===== config.mk =====
export PLATFORM = ihp-sg13g2
export DESIGN_NAME = sw_mode_conditioner
export DESIGN_NICKNAME = d
export VERILOG_FILES = /design/src/rtl/sw_mode_conditioner_pkg.sv /design/src/rtl/sw_mode_conditioner_step_tick_gen.sv /design/src/rtl/sw_mode_conditioner.sv
export SDC_FILE = /design/constraint.sdc
export NUM_CORES = 1
export LEC_CHECK = 0
export BUFFER_PORTS_ARGS = -buffer_cell sg13g2_buf_2
export CAP_MARGIN = 20
export CORE_MARGIN = 20
export CORE_UTILIZATION = 54
export DETAILED_ROUTE_END_ITERATION = 10
export PLACE_DENSITY = 0.77
export SYNTH_ARGS = -nofsm -noshare
export SYNTH_HDL_FRONTEND = slang
export SYNTH_HIERARCHICAL = 1
export SYNTH_SLANG_ARGS = --single-unit

===== constraint.sdc =====
create_clock -name clk -period 1.22 [get_ports clk]
set_input_delay 0.061 -clock clk [delete_from_list [all_inputs] [get_ports clk]]
set_output_delay 0.061 -clock clk [all_outputs]
set_load 0.02 [all_outputs]

===== src/rtl/sw_mode_conditioner_pkg.sv =====
// Shared definitions for the switch-mode conditioner and the LED pattern generator:
// legal mode codes, their validity check, and the debounce FSM state encoding.
package sw_mode_conditioner_pkg;

  localparam logic [3:0] MODE_IDLE    = 4'b0000;
  localparam logic [3:0] MODE_SHIFT1  = 4'b1000;
  localparam logic [3:0] MODE_SHIFT2  = 4'b0100;
  localparam logic [3:0] MODE_SHIFT3  = 4'b0010;
  localparam logic [3:0] MODE_SHIFT4  = 4'b0001;
  localparam logic [3:0] MODE_PAIR1   = 4'b1100;
  localparam logic [3:0] MODE_PAIR2   = 4'b1010;
  localparam logic [3:0] MODE_PAIR3   = 4'b1001;
  localparam logic [3:0] MODE_TRIPLE1 = 4'b1110;
  localparam logic [3:0] MODE_TRIPLE2 = 4'b1101;

  typedef enum logic {
    ST_STABLE = 1'b0,
    ST_SETTLE = 1'b1
  } deb_state_e;

  function automatic logic is_legal_mode(input logic [3:0] code);
    case (code)
      MODE_IDLE, MODE_SHIFT1, MODE_SHIFT2, MODE_SHIFT3, MODE_SHIFT4,
      MODE_PAIR1, MODE_PAIR2, MODE_PAIR3, MODE_TRIPLE1, MODE_TRIPLE2:
        is_legal_mode = 1'b1;
      default:
        is_legal_mode = 1'b0;
    endcase
  endfunction

endpackage


===== src/rtl/sw_mode_conditioner_step_tick_gen.sv =====
// Pattern step prescaler: free-running 0..STEP_DIV-1 counter with a registered tick
// on the terminal count and a synchronous clear that restarts the step period.
module step_tick_gen #(
  parameter int STEP_DIV = 10_000_000
) (
  input  logic clk,
  input  logic rst,
  input  logic clr,
  output logic tick
);

  localparam int             PW     = $clog2(STEP_DIV);
  localparam logic [PW-1:0]  P_LAST = PW'(STEP_DIV - 1);
  localparam logic [PW-1:0]  P_ONE  = PW'(1);

  logic [PW-1:0] r_cnt;
  logic [PW-1:0] w_cnt_nxt;
  logic          r_clr_d;
  logic          r_tick;

  // clr is a one-cycle look-ahead: the tick is suppressed in the following cycle
  // and the count restarts from zero the cycle after that.
  always_comb begin
    if (r_clr_d || (r_cnt == P_LAST)) w_cnt_nxt = '0;
    else                              w_cnt_nxt = r_cnt + P_ONE;
  end

  // NOTE: clocked state uses non-blocking assignments so every flop samples pre-edge values.
  always_ff @(posedge clk) begin
    if (rst) begin
      r_cnt   <= '0;
      r_clr_d <= 1'b0;
      r_tick  <= 1'b0;
    end else begin
      r_cnt   <= w_cnt_nxt;
      r_clr_d <= clr;
      r_tick  <= !clr && (w_cnt_nxt == P_LAST);
    end
  end

  assign tick = r_tick;

endmodule


===== src/rtl/sw_mode_conditioner.sv =====
// Synchronises and debounces the board switches, validates the code and drives the
// pattern generator's mode, mode-change strobe and step tick.
module sw_mode_conditioner
  import sw_mode_conditioner_pkg::*;
#(
  parameter int DEBOUNCE_CYCLES = 1_000_000,
  parameter int STEP_DIV        = 10_000_000
) (
  input  logic       clk,
  input  logic       rst,
  input  logic [3:0] sw,
  output logic [3:0] mode,
  output logic       mode_chg,
  output logic       step_tick,
  output logic       illegal
);

  localparam int             CW       = $clog2(DEBOUNCE_CYCLES);
  localparam logic [CW-1:0]  CNT_LAST = CW'(DEBOUNCE_CYCLES - 1);
  localparam logic [CW-1:0]  CNT_ONE  = CW'(1);

  logic [3:0]    r_s1;
  logic [3:0]    r_s2;
  logic [3:0]    r_cand;
  logic [CW-1:0] r_cnt;
  deb_state_e    r_state;
  logic [3:0]    r_mode;
  logic          r_mode_chg;
  logic          r_illegal;

  logic [3:0]    w_cand_nxt;
  logic [CW-1:0] w_cnt_nxt;
  deb_state_e    w_state_nxt;
  logic [3:0]    w_mode_nxt;
  logic          w_chg_nxt;
  logic          w_illegal_nxt;
  logic          w_commit;

  always_ff @(posedge clk) begin
    if (rst) begin
      r_s1       <= '0;
      r_s2       <= '0;
      r_cand     <= '0;
      r_cnt      <= '0;
      r_state    <= ST_STABLE;
      r_mode     <= MODE_IDLE;
      r_mode_chg <= 1'b0;
      r_illegal  <= 1'b0;
    end else begin
      r_s1       <= sw;
      r_s2       <= r_s1;
      r_cand     <= w_cand_nxt;
      r_cnt      <= w_cnt_nxt;
      r_state    <= w_state_nxt;
      r_mode     <= w_mode_nxt;
      r_mode_chg <= w_chg_nxt;
      r_illegal  <= w_illegal_nxt;
    end
  end

  // NOTE: every signal gets a hold/default value first so no path through this block infers a latch.
  always_comb begin
    w_cand_nxt    = r_cand;
    w_cnt_nxt     = r_cnt;
    w_state_nxt   = r_state;
    w_mode_nxt    = r_mode;
    w_illegal_nxt = r_illegal;
    w_chg_nxt     = 1'b0;
    w_commit      = 1'b0;

    // Any bounce restarts the window, including one back to the committed code.
    if (r_s2 != r_cand) begin
      w_cand_nxt  = r_s2;
      w_cnt_nxt   = '0;
      w_state_nxt = ST_SETTLE;
    end else if (r_state == ST_SETTLE) begin
      if (r_cnt == CNT_LAST) begin
        w_commit    = 1'b1;
        w_state_nxt = ST_STABLE;
      end else begin
        w_cnt_nxt = r_cnt + CNT_ONE;
      end
    end

    if (w_commit) begin
      if (is_legal_mode(r_cand)) begin
        w_illegal_nxt = 1'b0;
        if (r_cand != r_mode) begin
          w_mode_nxt = r_cand;
          w_chg_nxt  = 1'b1;
        end
      end else begin
        w_illegal_nxt = 1'b1;
      end
    end
  end

  // Fed with the next-cycle strobe so the tick stays a pure flop output yet is
  // still suppressed in the very cycle mode_chg is high.
  step_tick_gen #(
    .STEP_DIV (STEP_DIV)
  ) u_step_tick_gen (
    .clk  (clk),
    .rst  (rst),
    .clr  (w_chg_nxt),
    .tick (step_tick)
  );

  assign mode     = r_mode;
  assign mode_chg = r_mode_chg;
  assign illegal  = r_illegal;

endmodule


==> results of run 1 <==
-- state kept, by name (all words and copies together) (netlist names), named ones only --
signal and cells:
r_cand 4, mode_chg 1, u_step_tick_gen/r_clr_d 1, r_s1 4
u_step_tick_gen/r_cnt 24, mode 4, r_s2 4, illegal 1
u_step_tick_gen/tick 1, r_cnt 20, r_state 1
-- stage by stage --
stage          hold WS (ns)  setup TNS, ns  utilization (%)  setup WS (ns)  instance area [sq um]
2_1_floorplan         0.114        -0.0510                -        -0.0510                   6310
3_3_place_gp          0.216         -0.169             67.0        -0.0231                   6830
3_5_place_dp          0.214         -0.982             67.0        -0.0722                   6830
4_1_cts               0.233              0             73.4       0.000226                   7480
5_1_grt               0.223          -2.01             76.3         -0.103                   7780
6_report              0.254        -0.0270             76.3       -0.00790                   7780
-- per-layer routing --
layer,up-vias,GRT usage (%),share of wire (%)
Metal5,-,0,0.36
Metal2,1159,18.4,59
Metal1,1478,-,-
Metal3,80,8.19,34
Metal4,2,0,6.2
-- power by group through the flow --
stage	Clock [mW]	Sequential (mW)	Combinational, mW
floorplan	0	3.00	0.0787
global placement	0	2.99	0.118
detailed placement	0	3.00	0.121
CTS	1.69	2.97	0.131
global route	1.79	2.97	0.166
finish	1.67	2.97	0.149
-- critical path, delay by kind of cell (launching register included) --
| kind | cells | cell delay, ns |
|---|---|---|
| compound gates | 1 | 0.05 |
| buf+inv | 2 | 0.27 |
| flops | 1 | 0.20 |
| simple gates | 4 | 0.60 |
-- final timing paths --
path	from	to	slack (ns)	cells past startpoint
max	u_step_tick_gen/r_cnt[6]	u_step_tick_gen/r_cnt[23]	-0.008	7
min	sw[1]	r_s1[1]	0.25	3
max reg2reg	u_step_tick_gen/r_cnt[6]	u_step_tick_gen/r_cnt[23]	-0.008	7
min reg2reg	r_s1[1]	r_s2[1]	0.27	1
-- synth_stat cells, drive strengths merged --
| library cell | count |
|---|---|
| nor2 | 49 |
| xor2 | 14 |
| o21ai | 8 |
| buf | 9 |
| tiehi | 2 |
| dfrbpq | 66 |
| nand4 | 23 |
| xnor2 | 29 |
| or3 | 3 |
| mux2 | 2 |
| nor2b | 23 |
| nor3 | 17 |
| a21o | 1 |
| and4 | 5 |
| inv | 12 |
| nand2 | 17 |
| nand2b | 7 |
| a21oi | 14 |
| nand3 | 9 |
| nor4 | 8 |
| or2 | 2 |
| and2 | 7 |
| and3 | 1 |
| or4 | 2 |
-- cells by family (layout without fill, tap and decap cells) --
| family | count (synthesis) | in the layout |
|---|---|---|
| AO/OA/AOI/OAI | 23 | 23 |
| XOR/XNOR | 43 | 43 |
| buffers and inverters | 21 | 146 |
| flip-flops | 66 | 66 |
| multiplexers | 2 | 2 |
| other | 2 | 66 |
| AND/OR/NAND/NOR | 173 | 173 |
-- cell usage in the layout, fill, tap and decap left out, types with 6 or more instances in the layout --
cell / netlist / routed
sg13g2_nor4_2: 2 / 6
sg13g2_tiehi: 2 / 66
sg13g2_a21oi_1: 14 / 11
sg13g2_dfrbpq_1: 66 / 53
sg13g2_inv_1: 12 / 26
sg13g2_nor2_1: 49 / 47
sg13g2_and2_1: 7 / 6
sg13g2_nand4_1: 23 / 23
sg13g2_nor2b_1: 22 / 20
sg13g2_buf_1: 9 / 61
sg13g2_buf_2: 0 / 29
sg13g2_nand2_1: 17 / 14
sg13g2_xnor2_1: 29 / 29
sg13g2_nand3_1: 9 / 9
sg13g2_nor3_1: 16 / 14
sg13g2_dfrbpq_2: 0 / 13
sg13g2_xor2_1: 14 / 14
sg13g2_nand2b_1: 7 / 7
sg13g2_buf_8: 0 / 20
sg13g2_o21ai_1: 8 / 8
-- area by class of cell --
type / count / share of cell area (%)
timing repair buffer: 103 / 12.1
clock inverter: 14 / 0.980
clock buffer: 17 / 5.04
inverter: 12 / 0.840
sequential: 66 / 41.9
multi-input combinational: 241 / 33.0
tie: 66 / 6.16
-- repair_timing --
item | CTS | global route
hold buffers | 5 | 0
hold endpoints to repair | 5 | 0
pin swaps | 10 | 22
resized for setup | 10 | 39
endpoints found under the setup margin | 30 | 44
setup buffers | 8 | 18
==> implementation parameters, run 1 <==
Parameter                              Value

Global routing
  Vias in the first global route    2,605
  Total global-route track usage    6.32%
  Pin count of the biggest net entering global routing    17
  Global-route wire length before repair    15,100 microns
  Initial antenna violation count    0
  Total congestion overflow    0

Yosys
  Area leader, netlist    sg13g2_dfrbpq_1
  Basic-gate share of the synthesized area counting and, or, nand and nor cells    27.3%
  Post-synthesis sequential element count    66
  Yosys warning total    4
  Synth area leaders    sg13g2_dfrbpq_1 (55%), sg13g2_xnor2_1 (7.2%), sg13g2_nor2_1 (6.1%)
  Share of the synthesized area in the top cell type    55.3%
  Post-synthesis sequential area ratio    55.3%
  Number of instances in the synthesized netlist    330
  Netlist cell types    28
  Post-Syn Area per Cell    17.7 sq um
  Area share of xor/xnor cells in the synthesized design    10.7%
  Main combinational cell family by area after synthesis    simple AND/OR/NAND/NOR gates
  Share of synthesized area spent on multiplexers    0.621%
  Syn Std Cell Area    5840 sq um
  Post-synthesis compound-gate area fraction    3.63%

Floorplan
  Number of tap cells inserted    0
  Number of rows in the core area    26
  Floorplan die height    144 microns
  Floorplan die width    144 microns
  Effective utilization at floorplan    57.4%
  Core Box Area    10,200 sq um
  Die area    20,700 sq um
  Number of placed I/O pins    13

Timing
  Pins Over Slew Limit    0
  Clock Skew    0.00558 ns
  Pins over their fanout limit    1
  Ratio of final minimum period to clock period    101%
  Headroom to the max-slew limit    92.5%
  Post-layout worst setup margin    -0.00790 ns
  Post-layout min period    1.23 ns
  Setup-violating endpoint count in the final report    6
  Worst Max-Slew Pin Slew    0.188 ns
  Fin. Hold Viols    0
  Setup repair after global routing missed its margin    true
  Upper clock frequency limit    0.814 GHz

Route
  Pre-Repair DR Iteration Count    4
  WL final    10,100 microns
  Metal3 routed WL    3440 microns
  Drt initial violations    164
  Total length of routed Metal4 wires    622 microns
  Wire length on Metal2    6000 microns
  Routed via count divided by cell count    5.24
  ANT nets after route    0
  Post-detailed-route DRC marker count    0
  Routed via count    2,719
  Average detailed-routed wire length per instance    19.5 microns

Pwr
  Switching power as a share of total power    15.5%
  Portion of total power attributed to the clock network    34.8%
  Total power consumption of the routed design    4.78 mW
  Power density over cell area    615 nW/um^2
  Fraction of power consumed by combinational cells    3.1%
  Internal cell power    4.04 mW
  Static leakage power    190 nW
  Switching component of the power    743 uW
  Part of the total power dissipated in sequential elements    62.1%
  Maximum vdd ir drop    10,400 uV

Final layout
  NumNets Final    513
  Multi-input logic area    2570 sq um
  Growth of design area from synthesis to finish    33.1%
  Number of non-filler instances in the completed layout    519
  Final-layout fill cell count    460
  Combined flip-flop and latch cell area    3260 sq um
  N_diodes    0
  Layout cell share with drive strength beyond 1    17.1%

Clock tree
  Number of clock sinks    66
  CTS H-Tree Depth    4
  TritonCTS clock tree    built
  Clock insertion delay at the later pin of the skew report    0.33 ns
  Number of clock buffers inserted by TritonCTS    17
  Buffer cell driving the clock tree root    sg13g2_buf_4
  Clk slew on worst S/H paths    0.03 ns
  Number of buffers on the longest clock path    2

Critical path
  Peak per-stage delay on the critical path    0.20 ns
  Required time of the critical path    1.43 ns
  Kind of critical path    reg -> reg
  Startpoint kind of the worst setup timing path    flop
  Critical-path top delay cell    sg13g2_dfrbpq_2
  Arrival time at the worst endpoint    1.44 ns
  Largest fanout on the critical path    4
  Kind of capture point of the worst setup path    flop
  CP cell instances    nand4_1, buf_2, nor3_2, nand4_1, buf_2, or3_1, a21oi_2

Status
  Status    complete, but fails checks
  Violations in the final reports    max-fanout violations, negative setup slack

Place
  RD Place Congestion    0.475
  Post-Place Cells    460
  Port Buffer Count    12
  Half-perimeter wire length after placement    6640 microns

Job
  Max-cap viol count    0

Min path
  Class of the worst hold path    in -> reg
Power figures use the tool's default switching activity.
==> inputs of run 2 (changes only) <==
--- a/config.mk
+++ b/config.mk
@@ -7,10 +7,12 @@
 export LEC_CHECK = 0
 export BUFFER_PORTS_ARGS = -buffer_cell sg13g2_buf_2
 export CAP_MARGIN = 20
+export CELL_PAD_IN_SITES_DETAIL_PLACEMENT = 1
+export CELL_PAD_IN_SITES_GLOBAL_PLACEMENT = 2
 export CORE_MARGIN = 20
-export CORE_UTILIZATION = 54
+export CORE_UTILIZATION = 38
 export DETAILED_ROUTE_END_ITERATION = 10
-export PLACE_DENSITY = 0.77
+export PLACE_DENSITY_LB_ADDON = 0.1
 export SYNTH_ARGS = -nofsm -noshare
 export SYNTH_HDL_FRONTEND = slang
 export SYNTH_HIERARCHICAL = 1
==> constraint.sdc (replaced) <==
create_clock -name clk -period 1.22 [get_ports clk]
set_input_delay 0.061 -clock clk [delete_from_list [all_inputs] [get_ports clk]]
set_output_delay 0.061 -clock clk [all_outputs]
set_load 0.05 [all_outputs]
==> run 2 against run 1 <==
Clock power is essentially flat; power is essentially flat; via count shrank 2.2%; non-clock buffer count grew 4; highest routed layer is now Metal4; sequential share of layout area shrank 0.64 points; flip-flop and latch count is the same; combinational power grew 9%; maximum frequency shrank 0.24%; first-iteration DRC count shrank 41%; global-route usage shrank 0.84 points; the flow still finishes with violations (max-fanout violations, negative setup slack); clock skew shrank 0.0026 ns.
==> implementation parameters, run 2 (synthesized netlist as in run 1, its figures left out) <==
Parameter                              Value

Global routing
  Global-route wire length before repair    17,000 microns (was 15,100 microns)
  Total congestion overflow    0 (unchanged)
  Initial antenna violation count    0 (unchanged)
  Pin count of the biggest net entering global routing    17 (unchanged)
  Vias in the first global route    2,908 (was 2,605)
  Total global-route track usage    5.48% (was 6.32%)

Floorplan
  Number of tap cells inserted    0 (unchanged)
  Floorplan die width    164 microns (was 144 microns)
  Floorplan die height    164 microns (was 144 microns)
  Number of rows in the core area    32 (was 26)
  Number of placed I/O pins    13 (unchanged)
  Core Box Area    15,000 sq um (was 10,200 sq um)
  Effective utilization at floorplan    39.0% (was 57.4%)
  Die area    26,900 sq um (was 20,700 sq um)

Min path
  Hold Path Origin    r_s1[3] (was sw[1])
  Cells on Worst Hold Path    1 (was 3)
  Class of the worst hold path    reg -> reg (was in -> reg)
  Hold-critical path endpoint    r_s2[3] (was r_s1[1])

Clock tree
  Number of buffers on the longest clock path    2 (unchanged)
  CTS H-Tree Depth    4 (unchanged)
  TritonCTS clock tree    built (unchanged)
  Number of clock sinks    66 (unchanged)
  Clk slew on worst S/H paths    0.03 ns (about the same)
  Number of clock buffers inserted by TritonCTS    17 (unchanged)
  Buffer cell driving the clock tree root    sg13g2_buf_4 (unchanged)
  Clock insertion delay at the later pin of the skew report    0.33 ns (about the same)

Status
  Status    complete, but fails checks (unchanged)
  Violations in the final reports    max-fanout violations, negative setup slack (unchanged)

Critical path
  Worst R2R Path Depth    7 (unchanged)
  Largest fanout on the critical path    2 (was 4)
  Required time of the critical path    1.43 ns (about the same)
  Reg-to-reg setup timing slack    -0.01 ns (was -0.008 ns)
  Worst reg2reg endpoint    u_step_tick_gen/tick (was u_step_tick_gen/r_cnt[23])
  Arrival time at the worst endpoint    1.44 ns (about the same)
  Startpoint kind of the worst setup timing path    flop (unchanged)
  Startpoint of the lowest-slack register-to-register path    u_step_tick_gen/r_cnt[7] (was u_step_tick_gen/r_cnt[6])
  Kind of critical path    reg -> reg (unchanged)
  Kind of capture point of the worst setup path    flop (unchanged)

Timing
  Headroom to the max-slew limit    92.2% (was 92.5%)
  Post-layout min period    1.23 ns (about the same)
  Worst hold slack across all endpoints    0.258 ns (was 0.254 ns)
  Fin. Hold Viols    0 (unchanged)
  Clock Skew    0.00294 ns (was 0.00558 ns)
  Ratio of final minimum period to clock period    101% (about the same)
  Post-layout worst setup margin    -0.0109 ns (was -0.00790 ns)
  Pins over their fanout limit    1 (unchanged)
  Pins Over Slew Limit    0 (unchanged)
  Worst Max-Slew Pin Slew    0.196 ns (was 0.188 ns)
  Setup-violating endpoint count in the final report    1 (was 6)
  Upper clock frequency limit    0.812 GHz (was 0.814 GHz)
  Setup repair after global routing missed its margin    true (unchanged)

Final layout
  Growth of design area from synthesis to finish    35.2% (was 33.1%)
  Most common cell after layout, fill and taps aside    sg13g2_buf_1 (was sg13g2_tiehi)
  Final core occ    52.7% (was 76.3%)
  Combined flip-flop and latch cell area    3260 sq um (about the same)
  Number of flip-flops in the largest register    24 (unchanged)
  Top flop regs    u_step_tick_gen/r_cnt: 24 flops, r_cnt: 20 flops (unchanged)
  Design area    7900 sq um (was 7780 sq um)
  N_diodes    0 (unchanged)
  Layout cell share with drive strength beyond 1    19.7% (was 17.1%)
  Top library cells by usage in the layout, fill and taps aside    sg13g2_buf_1 (68), sg13g2_tiehi (66), sg13g2_dfrbpq_1 (52) (was sg13g2_tiehi (66), sg13g2_buf_1 (61), sg13g2_dfrbpq_1 (53))
  Final-layout fill cell count    1,015 (was 460)
  Multi-input logic area    2640 sq um (was 2570 sq um)
  Number of non-filler instances in the completed layout    523 (was 519)
  NumNets Final    517 (was 513)
  Register bank with the most flops    u_step_tick_gen/r_cnt (unchanged)

Route
  Wire length on Metal2    6200 microns (was 6000 microns)
  Routed via count divided by cell count    5.08 (was 5.24)
  Total length of routed Metal4 wires    86 microns (was 622 microns)
  Routed via count    2,659 (was 2,719)
  Post-detailed-route DRC marker count    0 (unchanged)
  Metal3 routed WL    3950 microns (was 3440 microns)
  Pre-Repair DR Iteration Count    4 (unchanged)
  ANT nets after route    0 (unchanged)
  Drt initial violations    96 (was 164)
  WL final    10,200 microns (was 10,100 microns)
  Average detailed-routed wire length per instance    19.6 microns (was 19.5 microns)

Place
  RD Place Congestion    0.467 (was 0.475)
  Instance area after placement    6920 sq um (was 6830 sq um)
  Half-perimeter wire length after placement    7250 microns (was 6640 microns)
  Port Buffer Count    12 (unchanged)
  Post-Place Cells    471 (was 460)
  Worst slack at placement    -0.0520 ns (was -0.0722 ns)

Pwr
  Maximum vdd ir drop    12,500 uV (was 10,400 uV)
  Power density over cell area    606 nW/um^2 (was 615 nW/um^2)
  Static leakage power    431 nW (was 190 nW)

Job
  Max-cap viol count    0 (unchanged)
==> run 2: cell count changes in the layout (fill, tap and decap cells not counted), sizes merged <==
| cell | previous run | this run |
|---|---|---|
| buf | 115 | 119 |
==> run 2: final cells by class <==
cell class / instances / area share [%]
Timing Repair Buffer: 107 / 12.5
Sequential cell: 66 / 41.2
Inverter: 12 / 0.827
Clock inverter: 14 / 0.964
Multi-Input combinational cell: 241 / 33.4
Clock buffer: 17 / 4.96
Tie cell: 66 / 6.06
==> run 2: how the worst max path moves through the flow <==
stage                        startpoint                         to  slack [ns]  cells after the start
2_1_floorplan  u_step_tick_gen/r_cnt[0]       u_step_tick_gen/tick       -0.05                      5
3_3_place_gp                  r_cand[0]       u_step_tick_gen/tick       -0.02                      7
3_5_place_dp                  r_cnt[17]                    mode[2]       -0.05                      8
4_1_cts        u_step_tick_gen/r_cnt[2]  u_step_tick_gen/r_cnt[23]       0.001                      7
5_1_grt        u_step_tick_gen/r_cnt[5]       u_step_tick_gen/tick       -0.09                      7
6_report       u_step_tick_gen/r_cnt[7]       u_step_tick_gen/tick       -0.01                      7
==> run 2: power breakdown <==
part,internal [mW],switching (mW)
logic,0.0716,0.0902
clock network,1.02,0.635
registers,2.96,0.00986
==> run 2: metrics by stage <==
stage	TNS (ns)	power, mW
after floorplan	-0.0510	3.08
after global placement	-0.0380	3.12
after detailed placement	-0.220	3.12
after CTS	0	4.82
after global routing	-1.72	4.95
final	-0.0109	4.79
==> run 2: timing repair <==
item / in CTS / in global routing
setup buffers: 9 / 9
pin swaps: 7 / 34
hold endpoints to repair: 5 / 0
gates resized for setup: 7 / 59
endpoints found under the setup margin: 7 / 46
hold buffers: 5 / 0
==> run 2: critical path: stages (launching register included) <==
cell             delay (ns)
sg13g2_dfrbpq_2        0.18
sg13g2_buf_1           0.08
sg13g2_nor4_1          0.16
sg13g2_nand4_1         0.20
sg13g2_buf_1           0.12
sg13g2_buf_1           0.08
sg13g2_nor4_2          0.14
sg13g2_and4_1          0.16
==> run 2: per-layer routing <==
metal	share of wire [%]	GRT usage, %	vias to the layer above
Metal1	-	-	1488
Metal2	61	14.7	1148
Metal3	39	7.99	23
Metal4	0.84	0	0
Metal5	0	0	-
